File: config.mk
export PLATFORM = asap7
export DESIGN_NAME = shift_rows_stream
export DESIGN_NICKNAME = d
export VERILOG_FILES = /design/src/rtl/shift_rows_stream.sv
export SDC_FILE = /design/constraint.sdc
export NUM_CORES = 1
export LEC_CHECK = 0
export BUFFER_PORTS_ARGS = -buffer_cell BUFx3_ASAP7_75t_R
export CAP_MARGIN = 40
export CELL_PAD_IN_SITES_DETAIL_PLACEMENT = 2
export CELL_PAD_IN_SITES_GLOBAL_PLACEMENT = 2
export CORE_ASPECT_RATIO = 2
export CORE_MARGIN = 2
export CORE_UTILIZATION = 39
export CORNER = TC
export CTS_BUF_LIST = BUFx16f_ASAP7_75t_R
export CTS_CLUSTER_SIZE = 16
export DETAILED_ROUTE_END_ITERATION = 10
export GPL_ROUTABILITY_DRIVEN = 1
export PLACE_DENSITY = 0.87
export SYNTH_ARGS = -nofsm -noshare
export SYNTH_HDL_FRONTEND = slang
export SYNTH_SLANG_ARGS = --single-unit
File: constraint.sdc
# times in ps, capacitances in fF
create_clock -name clk -period 275 [get_ports clk]
set_clock_uncertainty 5 [all_clocks]
set_input_delay 27.5 -clock clk [delete_from_list [all_inputs] [get_ports clk]]
set_output_delay 27.5 -clock clk [all_outputs]
set_load 5 [all_outputs]
File: src/rtl/shift_rows_stream.sv
// rtl/shift_rows_stream.sv - column-serial ping-pong ShiftRows/InvShiftRows engine for NB = 4/6/8
// Optional macro SHIFTROW_PARITY_EN adds per-byte even parity (in_par, out_par, sticky par_err).
module shift_rows_stream #(
    parameter int NB = 4
) (
    input  logic        clk,
    input  logic        rst,
    input  logic        in_valid,
    output logic        in_ready,
    input  logic [31:0] in_col,
    input  logic        in_inv,
`ifdef SHIFTROW_PARITY_EN
    input  logic [3:0]  in_par,
    output logic [3:0]  out_par,
    output logic        par_err,
`endif
    output logic        out_valid,
    input  logic        out_ready,
    output logic [31:0] out_col,
    output logic        out_last,
    output logic        out_inv
);

    localparam int            IW       = $clog2(NB);
    localparam logic [IW-1:0] LAST_IDX = IW'(NB - 1);

    generate
        if (NB != 4 && NB != 6 && NB != 8) begin : g_bad_nb
            $error("shift_rows_stream: NB must be 4, 6 or 8");
        end
    endgenerate

    typedef enum logic [1:0] {
        EMPTY = 2'd0,
        FILL  = 2'd1,
        FULL  = 2'd2
    } bank_state_t;

    bank_state_t   bank_st     [2];
    bank_state_t   bank_st_nxt [2];
    logic [31:0]   mem         [2][NB];
    logic [1:0]    mode;
    logic          wr_bank;
    logic          rd_bank;
    logic [IW-1:0] wr_idx;
    logic [IW-1:0] rd_idx;
    logic          in_fire;
    logic          out_fire;
    logic [31:0]   shifted;

    // Rijndael row offsets: the wide block shifts rows 2 and 3 one extra place.
    function automatic int row_off(input int r);
        return (NB == 8 && r >= 2) ? r + 1 : r;
    endfunction

    // Bank state register
    always_ff @(posedge clk) begin
        if (rst) begin
            bank_st[0] <= EMPTY;
            bank_st[1] <= EMPTY;
        end else begin
            bank_st[0] <= bank_st_nxt[0];
            bank_st[1] <= bank_st_nxt[1];
        end
    end

    // Bank next state; fill and drain never target the same bank in one cycle.
    always_comb begin
        for (int b = 0; b < 2; b++) begin
            bank_st_nxt[b] = bank_st[b];
            if (in_fire && (wr_bank == 1'(b))) begin
                if (wr_idx == LAST_IDX) begin
                    bank_st_nxt[b] = FULL;
                end else begin
                    bank_st_nxt[b] = FILL;
                end
            end
            if (out_fire && (rd_bank == 1'(b)) && (rd_idx == LAST_IDX)) begin
                bank_st_nxt[b] = EMPTY;
            end
        end
    end

    // Outputs are decoded from registered bank state only.
    always_comb begin
        in_ready  = (bank_st[wr_bank] != FULL);
        out_valid = (bank_st[rd_bank] == FULL);
        out_last  = out_valid && (rd_idx == LAST_IDX);
        out_inv   = out_valid && mode[rd_bank];
        out_col   = out_valid ? shifted : 32'h0;
    end

    assign in_fire  = in_valid && in_ready;
    assign out_fire = out_valid && out_ready;

    always_ff @(posedge clk) begin
        if (rst) begin
            wr_bank <= 1'b0;
            wr_idx  <= '0;
            rd_bank <= 1'b0;
            rd_idx  <= '0;
            mode    <= 2'b00;
        end else begin
            if (in_fire) begin
                if (wr_idx == '0) begin
                    mode[wr_bank] <= in_inv;
                end
                if (wr_idx == LAST_IDX) begin
                    wr_idx  <= '0;
                    wr_bank <= ~wr_bank;
                end else begin
                    wr_idx <= wr_idx + 1'b1;
                end
            end
            if (out_fire) begin
                if (rd_idx == LAST_IDX) begin
                    rd_idx  <= '0;
                    rd_bank <= ~rd_bank;
                end else begin
                    rd_idx <= rd_idx + 1'b1;
                end
            end
        end
    end

    // Column storage needs no reset: bank state gates everything read out of it.
    always_ff @(posedge clk) begin
        if (in_fire) begin
            mem[wr_bank][wr_idx] <= in_col;
        end
    end

    always_comb begin
        shifted = 32'h0;
        for (int c = 0; c < NB; c++) begin
            if (rd_idx == IW'(c)) begin
                for (int r = 0; r < 4; r++) begin
                    if (mode[rd_bank]) begin
                        shifted[31-8*r -: 8] =
                            mem[rd_bank][IW'((c - row_off(r) + NB) % NB)][31-8*r -: 8];
                    end else begin
                        shifted[31-8*r -: 8] =
                            mem[rd_bank][IW'((c + row_off(r)) % NB)][31-8*r -: 8];
                    end
                end
            end
        end
    end

`ifdef SHIFTROW_PARITY_EN
    logic [3:0] par_mem [2][NB];
    logic [3:0] calc_par;
    logic [3:0] shifted_par;

    always_comb begin
        calc_par = 4'h0;
        for (int r = 0; r < 4; r++) begin
            calc_par[3-r] = ^in_col[31-8*r -: 8];
        end
    end

    always_ff @(posedge clk) begin
        if (in_fire) begin
            par_mem[wr_bank][wr_idx] <= in_par;
        end
    end

    always_ff @(posedge clk) begin
        if (rst) begin
            par_err <= 1'b0;
        end else if (in_fire && (calc_par != in_par)) begin
            par_err <= 1'b1;
        end
    end

    // Parity bits travel with their bytes through the same permutation.
    always_comb begin
        shifted_par = 4'h0;
        for (int c = 0; c < NB; c++) begin
            if (rd_idx == IW'(c)) begin
                for (int r = 0; r < 4; r++) begin
                    if (mode[rd_bank]) begin
                        shifted_par[3-r] =
                            par_mem[rd_bank][IW'((c - row_off(r) + NB) % NB)][3-r];
                    end else begin
                        shifted_par[3-r] =
                            par_mem[rd_bank][IW'((c + row_off(r)) % NB)][3-r];
                    end
                end
            end
        end
    end

    assign out_par = out_valid ? shifted_par : 4'h0;
`endif

endmodule

==> impl_metrics.csv, run 1 <==
group,metric,value,unit
run_status,status,"finished with violations",
run_status,violations,"setup timing",
setup_path,critical_path.cell_chain,"BUFx6f, BUFx16f, NAND2x1, OA211x2, OA21x2, BUFx3",
setup_path,start_kind,"flop",
yosys,avgSynthCellArea,0.128,um2
global_routing,overflow,0,
route,avgRoutedWirePerCell,2.37,um
die,die_y,26.1,um
timing,period_minus_slack,336,ps
die,io_pins,73,
setup_path,cp.arrival,303,ps
cts,htreeDepth,4,
route,vias,6752,
placement,place_hpwl,1.66,mm
placement,routabilityCongestion,0.522,
setup_path,reg2reg_from,"wr_bank",
timing,finalSetupTns,-1686,ps
yosys,syn_area,95.6,um2
global_routing,grt_use_total,7.55,%
die,core-area,241,um2
setup_path,ff2ff_setup_slack,7,ps
yosys,ys_async_sr_fraction,0,%
cts,clk_latency,63,ps
power_and_ir_drop,finalPower,0.00221,W
min_path,worstHoldStart,"in_col[25]",
min_path,holdPathStages,3,
global_routing,grt_pass1_wl,3.76,mm
placement,placed_area,105,um2
setup_path,cp_slowest_cell,"DFFHQNx3",
timing,setup_violations,35,
final_layout,drive_gt1_share,40.7,%
min_path,holdPathEnd,"mem[1][89]",
final_layout,nNetsFinal,907,
setup_path,rr_worst_depth,6,
power_and_ir_drop,powerDensity,18800,nW/um2
cts,clk_pin_slew,11,ps
setup_path,criticalPathCategory,"reg2out",
yosys,synth_warnings,1,
yosys,synth.distinct_cells,24,
final_layout,antennaDiodeCount,0,
yosys,synthCells,750,
cts,cts_root_buffer,"BUFx16f",
die,die_w,15.1,um
timing,worst_pin_slew,79.9,ps
die,dieArea,394,um2
cts,clock_path_buffers,2,
yosys,ys_seq_area_share,43.3,%
cts,cts_sinks,142,
timing,worst_slack,-60.7,ps
route,first_iter_violations,156,
setup_path,critPathMaxStageDelay,70,ps
yosys,synth_ff_type,"DFFHQNx1",
die,initial_core_util,39.7,%
min_path,hold_path.class,"in2reg",
setup_path,timing.rr.end,"mem[0][79]",
cts,cts_tree,"done",
flow_run,maxCapViolations,0,
power_and_ir_drop,cellLeakagePower,118,nW
final_layout,area_growth,23.2,%
timing,rsz0062_at_grt,"yes",
timing,drv_slew,0,
route,avgViaCountPerCell,6.46,
global_routing,grt_pass1_vias,7136,
route,drt_wl_total,2.48,mm
die,num_rows,81,
cts,cts-buffers-inserted,17,
route,ant_nets,0,
setup_path,endpoint_kind,"output pin",
timing,maxSlewHeadroom,75.0,%
setup_path,required,243,ps
placement,io_buffers,72,
global_routing,grt_start_max_net_pins,45,
placement,pre_cts_ws,4.75,ps
route,firstDrtPassIters,4,
timing,period_share,122,%
power_and_ir_drop,ir_drop,0.00845,V
final_layout,final_cell_area,118,um2
yosys,synth_nets,787,
yosys,synth_seq_cells,142,
timing,hold_viol,0,
route,drc,0,
timing,max_freq,2.98,GHz
setup_path,crit_fanout,44,
==> cell usage after synthesis (2+ instances only) <==
cell        n  area share, %
OR3x1       2           0.18
OA21x2     69            7.4
BUFx12f     2           0.55
NAND2x1   103            9.4
AND2x2     10           0.91
AND3x1      8           0.73
INVx1      77            3.5
OR2x2       3           0.27
AOI21x1     5           0.61
AO21x1     92            8.4
DFFHQNx1  142             43
BUFx2      31            2.4
BUFx4f      5           0.61
XNOR2x2     3           0.50
AOI221x1    2           0.43
OA211x2    70            8.5
BUFx6f      6           0.91
BUFx3       9           0.82
AO21x2      8           0.85
AND4x1      2           0.21
NOR2x1     98            9.0
==> through the flow <==
step,hold slack (ps),cells,util (%)
finish,1.91,1045,48.9
global route,-0.140,1045,48.9
CTS,0.0613,1040,48.3
detailed placement,50.0,957,43.6
global placement,49.3,957,43.6
floorplan,30.7,750,-
==> repair_timing <==
item | CTS | global route
gates resized for setup | 26 | 26
setup buffers | 2 | 2
cloned | 0 | 2
endpoints found under the setup margin | 35 | 37
hold endpoints to repair | 135 | 1
pin swaps | 2 | 15
hold buffers | 49 | 1
==> critical path, delay by kind of cell (launching register included) <==
kind / cells / cell delay (ps)
AOI/OAI and AO/OA: 2 / 55
and+or+nand+nor: 1 / 22
DFF: 1 / 70
buffers and inverters: 3 / 73
==> cells by family (layout without fill, tap and decap cells) <==
logic type             count (synthesis)  after routing  share of synthesized area (%)
AO/OA/AOI/OAI                        246            246                           26.2
XOR/XNOR                               3              3                          0.503
buffers and inverters                131            264                           8.90
flip-flops                           142            142                           43.3
AND/OR/NAND/NOR                      228            228                           21.1
==> where the power goes <==
group | internal, W | switching (W) | leakage [nW]
clock network | 0.000456 | 0.000270 | 9.85
registers | 0.000892 | 0.000131 | 32.0
logic | 0.000281 | 0.000183 | 76.0
==> layer usage <==
layer,track usage [%],vias up,wire length (um)
M4,2.62,51,130
M3,18.4,189,1450
M7,0,-,0
M6,0,0,0
M2,13.2,3806,844
M1,-,2706,-
M5,1.84,0,55
==> layout make-up <==
class	count	area, um2
Clock buffer	18	5.77
Clock inverter	14	0.773
Fill cell	1545	123
Inverter	78	3.48
Multi-Input combinational cell	477	46.3
Sequential cell	142	41.5
Tap cell	162	4.72
Timing Repair Buffer	154	15.3
==> state kept, by name (all words and copies together), names as in the netlist, named ones only <==
signal	flops
wr_bank	1
rd_bank	1
rd_idx	2
wr_idx	2
bank_st	4
mem	128
mode	2
==> worst max-delay path by stage <==
stage                     startpoint           to  slack (ps)
after floorplan                 flop  out_col[21]          14
after global placement          flop  out_col[28]           9
after detailed placement        flop  out_col[28]           5
after CTS                       flop   out_col[7]         -49
after global routing            flop   out_col[4]         -67
final                           flop   out_col[7]         -61
==> placed cells by master (no fill, tap or decap), drive strengths merged <==
cell and instances:
OR3 2, AND2 10, OR2 3, NAND2 103, OA21 69, DFFHQN 142
AOI21 5, OA211 70, NOR2 98, AO21 100, AOI221 2, BUF 172
AND3 9, NAND3 1, XNOR2 3, INV 92, AND4 2
Power figures use the tool's default switching activity.
==> inputs of run 2 (changes only) <==
BUFFER_PORTS_ARGS = -buffer_cell BUFx2_ASAP7_75t_R   (was -buffer_cell BUFx3_ASAP7_75t_R)
==> impl_metrics.csv, run 2 (same netlist as run 1, synthesis figures left out) <==
group,metric,value,unit
run_status,status,"finished with violations",
run_status,violations,"setup timing",
setup_path,start_kind,"flop",
route,firstDrtPassIters,4,
setup_path,required,243,ps
global_routing,use_m4,2.41,%
die,io_pins,73,
final_layout,reg.largest.list,"mem (128), bank_st (4)",
route,avgViaCountPerCell,6.36,
global_routing,grt_pass1_wl,3.69,mm
route,drc,0,
cts,cts-buffers-inserted,17,
global_routing,overflow,0,
timing,worst_slack,-56.4,ps
die,core-area,241,um2
timing,period_share,121,%
cts,clock_path_buffers,2,
global_routing,grt_use_total,7.45,%
setup_path,criticalPathCategory,"reg2out",
flow_run,maxCapViolations,0,
setup_path,rr_worst_depth,6,
power_and_ir_drop,powerDensity,19400,nW/um2
route,first_iter_violations,163,
cts,cts_root_buffer,"BUFx16f",
route,drt_wl_total,2.39,mm
setup_path,crit_fanout,24,
cts,clk_pin_slew,11,ps
global_routing,grt_pass1_vias,7000,
setup_path,endpoint_kind,"output pin",
route,ant_nets,0,
setup_path,cp_slowest_cell,"DFFHQNx3",
global_routing,grt_start_max_net_pins,35,
setup_path,reg2reg_from,"wr_bank",
global_routing,grt_busiest_layer,"M3",
setup_path,ff2ff_setup_slack,6,ps
timing,setup_violations,35,
timing,worst_pin_slew,79.5,ps
final_layout,regMostFlops,"mem",
final_layout,antennaDiodeCount,0,
setup_path,critical_path.cell_chain,"BUFx12f, BUFx6f, NAND2x1, OA211x2, OA21x2, BUFx2",
min_path,worstHoldStart,"in_col[9]",
setup_path,timing.rr.end,"mem[0][81]",
placement,place_hpwl,1.72,mm
min_path,holdPathStages,3,
min_path,holdPathEnd,"mem[1][73]",
global_routing,grtUsagem2,12.7,%
final_layout,largest_reg_flops,128,
final_layout,area_growth,21.7,%
final_layout,nNetsFinal,895,
timing,period_minus_slack,331,ps
route,vias,6569,
route,avgRoutedWirePerCell,2.31,um
final_layout,fill_cells,1531,
final_layout,mostFrequentLayoutCells,"DFFHQNx1 (141), NAND2x1 (102), NOR2x1 (97)",
die,num_rows,81,
cts,htreeDepth,4,
die,dieArea,394,um2
timing,hold_viol,0,
die,die_w,15.1,um
placement,dp.cells,964,
die,initial_core_util,39.7,%
final_layout,final_common_cell,"DFFHQNx1",
timing,drv_slew,0,
cts,cts_sinks,142,
timing,maxSlewHeadroom,75.2,%
die,die_y,26.1,um
final_layout,fin_cells,1033,
final_layout,drive_gt1_share,39.6,%
placement,pre_cts_ws,-2.01,ps
power_and_ir_drop,ir_drop,0.0115,V
cts,clk_latency,61,ps
placement,routabilityCongestion,0.534,
timing,max_freq,3.02,GHz
placement,io_buffers,72,
power_and_ir_drop,cellLeakagePower,115,nW
setup_path,critPathMaxStageDelay,80,ps
global_routing,use_m3,18.0,%
timing,rsz0062_at_grt,"yes",
setup_path,cp.arrival,299,ps
min_path,hold_path.class,"in2reg",
cts,cts_tree,"done",
run 2: cell types whose count changed in the layout (fill, tap and decap cells not counted), moves of 4 or more:
| cell | before | now |
|---|---|---|
| BUFx3 | 67 | 38 |
| BUFx2 | 50 | 73 |
| INVx1 | 81 | 77 |
| NAND2x1 | 98 | 102 |
| NAND2x2 | 5 | 1 |
run 2: critical path, delay by kind of cell (launching register included):
kind            cells  cell delay (ps)
compound gates      2               49
simple gates        1               14
flops               1               80
buf+inv             3               89
run 2: routing by layer:
layer / vias to the layer above / routed length, um
M7: - / 0
M6: 0 / 0
M5: 0 / 79
M4: 57 / 126
M3: 197 / 1380
M2: 3634 / 804
M1: 2681 / -
run 2: worst max-delay path by stage:
| stage | slack [ps] | to | from |
|---|---|---|---|
| 2_1_floorplan | 14 | out_col[21] | flop |
| 3_3_place_gp | -0.3 | out_col[28] | flop |
| 3_5_place_dp | -2 | out_col[28] | flop |
| 4_1_cts | -57 | out_col[13] | flop |
| 5_1_grt | -66 | out_col[13] | flop |
| 6_report | -56 | out_col[6] | flop |
run 2: repair_timing:
item,4_1_cts,5_1_grt
hold buffers,34,0
cloned,1,0
endpoints found under the setup margin,35,36
gates resized for setup,39,24
hold endpoints to repair,132,0
setup buffers,0,2
pin swaps,0,2
run 2: area by class of cell:
class                      count  area (um2)  share of cell area, %
multi-input combinational    477        46.1                   39.6
clock inverter                12       0.773                  0.664
clock buffer                  20        6.42                   5.51
inverter                      78        3.51                   3.02
tap                          162        4.72                   4.06
sequential                   142        41.4                   35.6
timing repair buffer         142        13.5                   11.6
run 2: per-stage QoR:
| step | hold WS, ps | TNS [ps] | total power (W) | cell area [um2] | util [%] |
|---|---|---|---|---|---|
| 2_1_floorplan | 30.7 | 0 | 0.00141 | 95.6 | - |
| 3_3_place_gp | 52.3 | -0.276 | 0.00145 | 105 | 43.5 |
| 3_5_place_dp | 52.8 | -12.6 | 0.00147 | 105 | 43.5 |
| 4_1_cts | 2.47 | -1856 | 0.00227 | 115 | 47.9 |
| 5_1_grt | 3.56 | -2107 | 0.00232 | 116 | 48.3 |
| 6_report | 6.24 | -1771 | 0.00226 | 116 | 48.3 |
run 2: report_power, final:
part / internal (W) / leakage [nW] / switching (W)
clock network: 0.000507 / 11.0 / 0.000281
registers: 0.000891 / 31.8 / 0.000127
logic: 0.000275 / 72.1 / 0.000180
==> inputs of run 3 (changes only) <==
REMOVE_ABC_BUFFERS = 1   (was default)
==> impl_metrics.csv, run 3 (same netlist as run 1, synthesis figures left out) <==
group,metric,value,unit
run_status,status,"finished with violations",
run_status,violations,"setup timing",
route,drc,0,
setup_path,critPathMaxStageDelay,86,ps
setup_path,required,243,ps
power_and_ir_drop,p_int,0.00177,W
placement,io_buffers,72,
cts,cts_root_buffer,"BUFx16f",
route,firstDrtPassIters,4,
global_routing,grt_use_total,7.48,%
global_routing,grt_pass1_wl,3.75,mm
route,first_iter_violations,223,
timing,maxSlewHeadroom,75.7,%
timing,period_share,119,%
power_and_ir_drop,finalPower,0.00239,W
timing,period_minus_slack,329,ps
final_layout,area_growth,26.2,%
die,core-area,241,um2
power_and_ir_drop,power_switching,0.000616,W
placement,routabilityCongestion,0.575,
final_layout,reg.largest.list,"mem (128), bank_st (4)",
die,dieArea,394,um2
global_routing,grt_start_max_net_pins,65,
cts,clock_path_buffers,2,
cts,clk_pin_slew,12,ps
final_layout,mostFrequentLayoutCells,"DFFHQNx1 (139), NAND2x1 (100), NOR2x1 (97)",
timing,finalSetupTns,-1748,ps
placement,place_hpwl,1.59,mm
min_path,holdPathStages,3,
setup_path,crit_fanout,42,
setup_path,criticalPathCategory,"reg2out",
setup_path,rr_worst_depth,6,
route,drt_wl_total,2.60,mm
power_and_ir_drop,combPwrFrac,19.6,%
final_layout,antennaDiodeCount,0,
die,num_rows,81,
route,avgViaCountPerCell,6.63,
global_routing,overflow,0,
setup_path,critical_path.cell_chain,"BUFx16f, OA211x2, OA21x2, BUFx6f",
setup_path,cp.depth,4,
timing,drv_slew,0,
cts,cts_sinks,142,
final_layout,drive_gt1_share,40.9,%
die,initial_core_util,39.7,%
min_path,hold_path.class,"in2reg",
cts,htreeDepth,4,
cts,clk_latency,61,ps
die,die_w,15.1,um
route,avgRoutedWirePerCell,2.49,um
power_and_ir_drop,p_clk_share,37.6,%
power_and_ir_drop,powerDensity,19800,nW/um2
setup_path,start_kind,"flop",
flow_run,maxCapViolations,0,
final_layout,nNetsFinal,906,
cts,cts_tree,"done",
power_and_ir_drop,p_sw_share,25.8,%
die,die_y,26.1,um
timing,worst_slack,-53.6,ps
final_layout,regMostFlops,"mem",
timing,hold_viol,0,
die,io_pins,73,
power_and_ir_drop,pwr-share-seq,42.7,%
route,ant_nets,0,
setup_path,endpoint_kind,"output pin",
route,vias,6924,
cts,cts-buffers-inserted,17,
setup_path,cp.arrival,296,ps
setup_path,path_delay_family,"flip-flops",
timing,worst_pin_slew,77.8,ps
setup_path,cp_slowest_cell,"DFFHQNx3",
final_layout,largest_reg_flops,128,
final_layout,final_common_cell,"DFFHQNx1",
final_layout,fill_cells,1514,
power_and_ir_drop,cellLeakagePower,126,nW
setup_path,path_buf_inv,2,
timing,rsz0062_at_grt,"yes",
power_and_ir_drop,ir_drop,0.00889,V
global_routing,grt_pass1_vias,7099,
timing,max_freq,3.04,GHz
timing,setup_violations,35,
run 3: cell count changes in the layout (fill, tap and decap cells not counted), moves of 3 or more:
cell     before  now
INVx1        77   74
BUFx3        38   21
BUFx4f        6    2
BUFx16f      20   26
BUFx6f       20   44
run 3: power by group through the flow:
stage	combinational (W)	sequential (W)	clock [W]
after CTS	0.000460	0.00102	0.000901
after floorplan	0.000382	0.00102	0
after detailed placement	0.000441	0.00103	0
final	0.000469	0.00102	0.000899
after global routing	0.000492	0.00103	0.000923
after global placement	0.000428	0.00102	0
run 3: worst register-to-register path: stages (launching register included):
cell and delay (ps):
DFFHQNx1 61, BUFx3 26, INVx2 8, OR3x1 37
NAND3x1 29, BUFx10 38, OA21x2 56
run 3: what timing repair did:
action                                  4_1_cts  5_1_grt
endpoints found under the setup margin       35       51
endpoints found under the hold margin       133        0
setup buffers                                 1        9
gates resized for setup                     105       25
pin swaps                                     1        9
gates cloned                                  3        3
hold buffers                                 38        0
run 3: layer usage:
layer | wire length [um] | track usage [%]
M7 | 3 | 0.100
M6 | 0 | 0
M4 | 136 | 2.13
M5 | 81 | 2.35
M3 | 1440 | 17.3
M2 | 942 | 14.0
run 3: cell type report:
class | instances | area [um2] | share of cell area [%]
tap | 162 | 4.72 | 3.91
multi-input combinational | 479 | 46.5 | 38.5
inverter | 78 | 3.53 | 2.92
timing repair buffer | 151 | 16.3 | 13.5
clock inverter | 8 | 0.569 | 0.471
sequential | 142 | 41.5 | 34.3
clock buffer | 24 | 7.70 | 6.38
run 3: path summary, 6_finish.rpt:
kind | start | to | slack (ps)
worst max register to register | bank_st[1][0] | mem[0][111] | 0.9
worst min register to register | rd_bank | flop | 60
worst min-delay path | in_col[21] | mem[0][85] | 5
worst max-delay path | flop | out_col[31] | -54
run 3: through the flow:
step | cell area [um2] | std cells | hold WS, ps | worst slack [ps] | utilization, %
2_1_floorplan | 90.6 | 697 | 30.7 | -453 | -
3_3_place_gp | 104 | 959 | 52.1 | 4.02 | 43.2
3_5_place_dp | 104 | 959 | 52.9 | -0.537 | 43.2
4_1_cts | 118 | 1032 | 0.433 | -47.6 | 49.2
5_1_grt | 121 | 1044 | 3.63 | -60.2 | 50.1
6_report | 121 | 1044 | 5.48 | -53.6 | 50.1
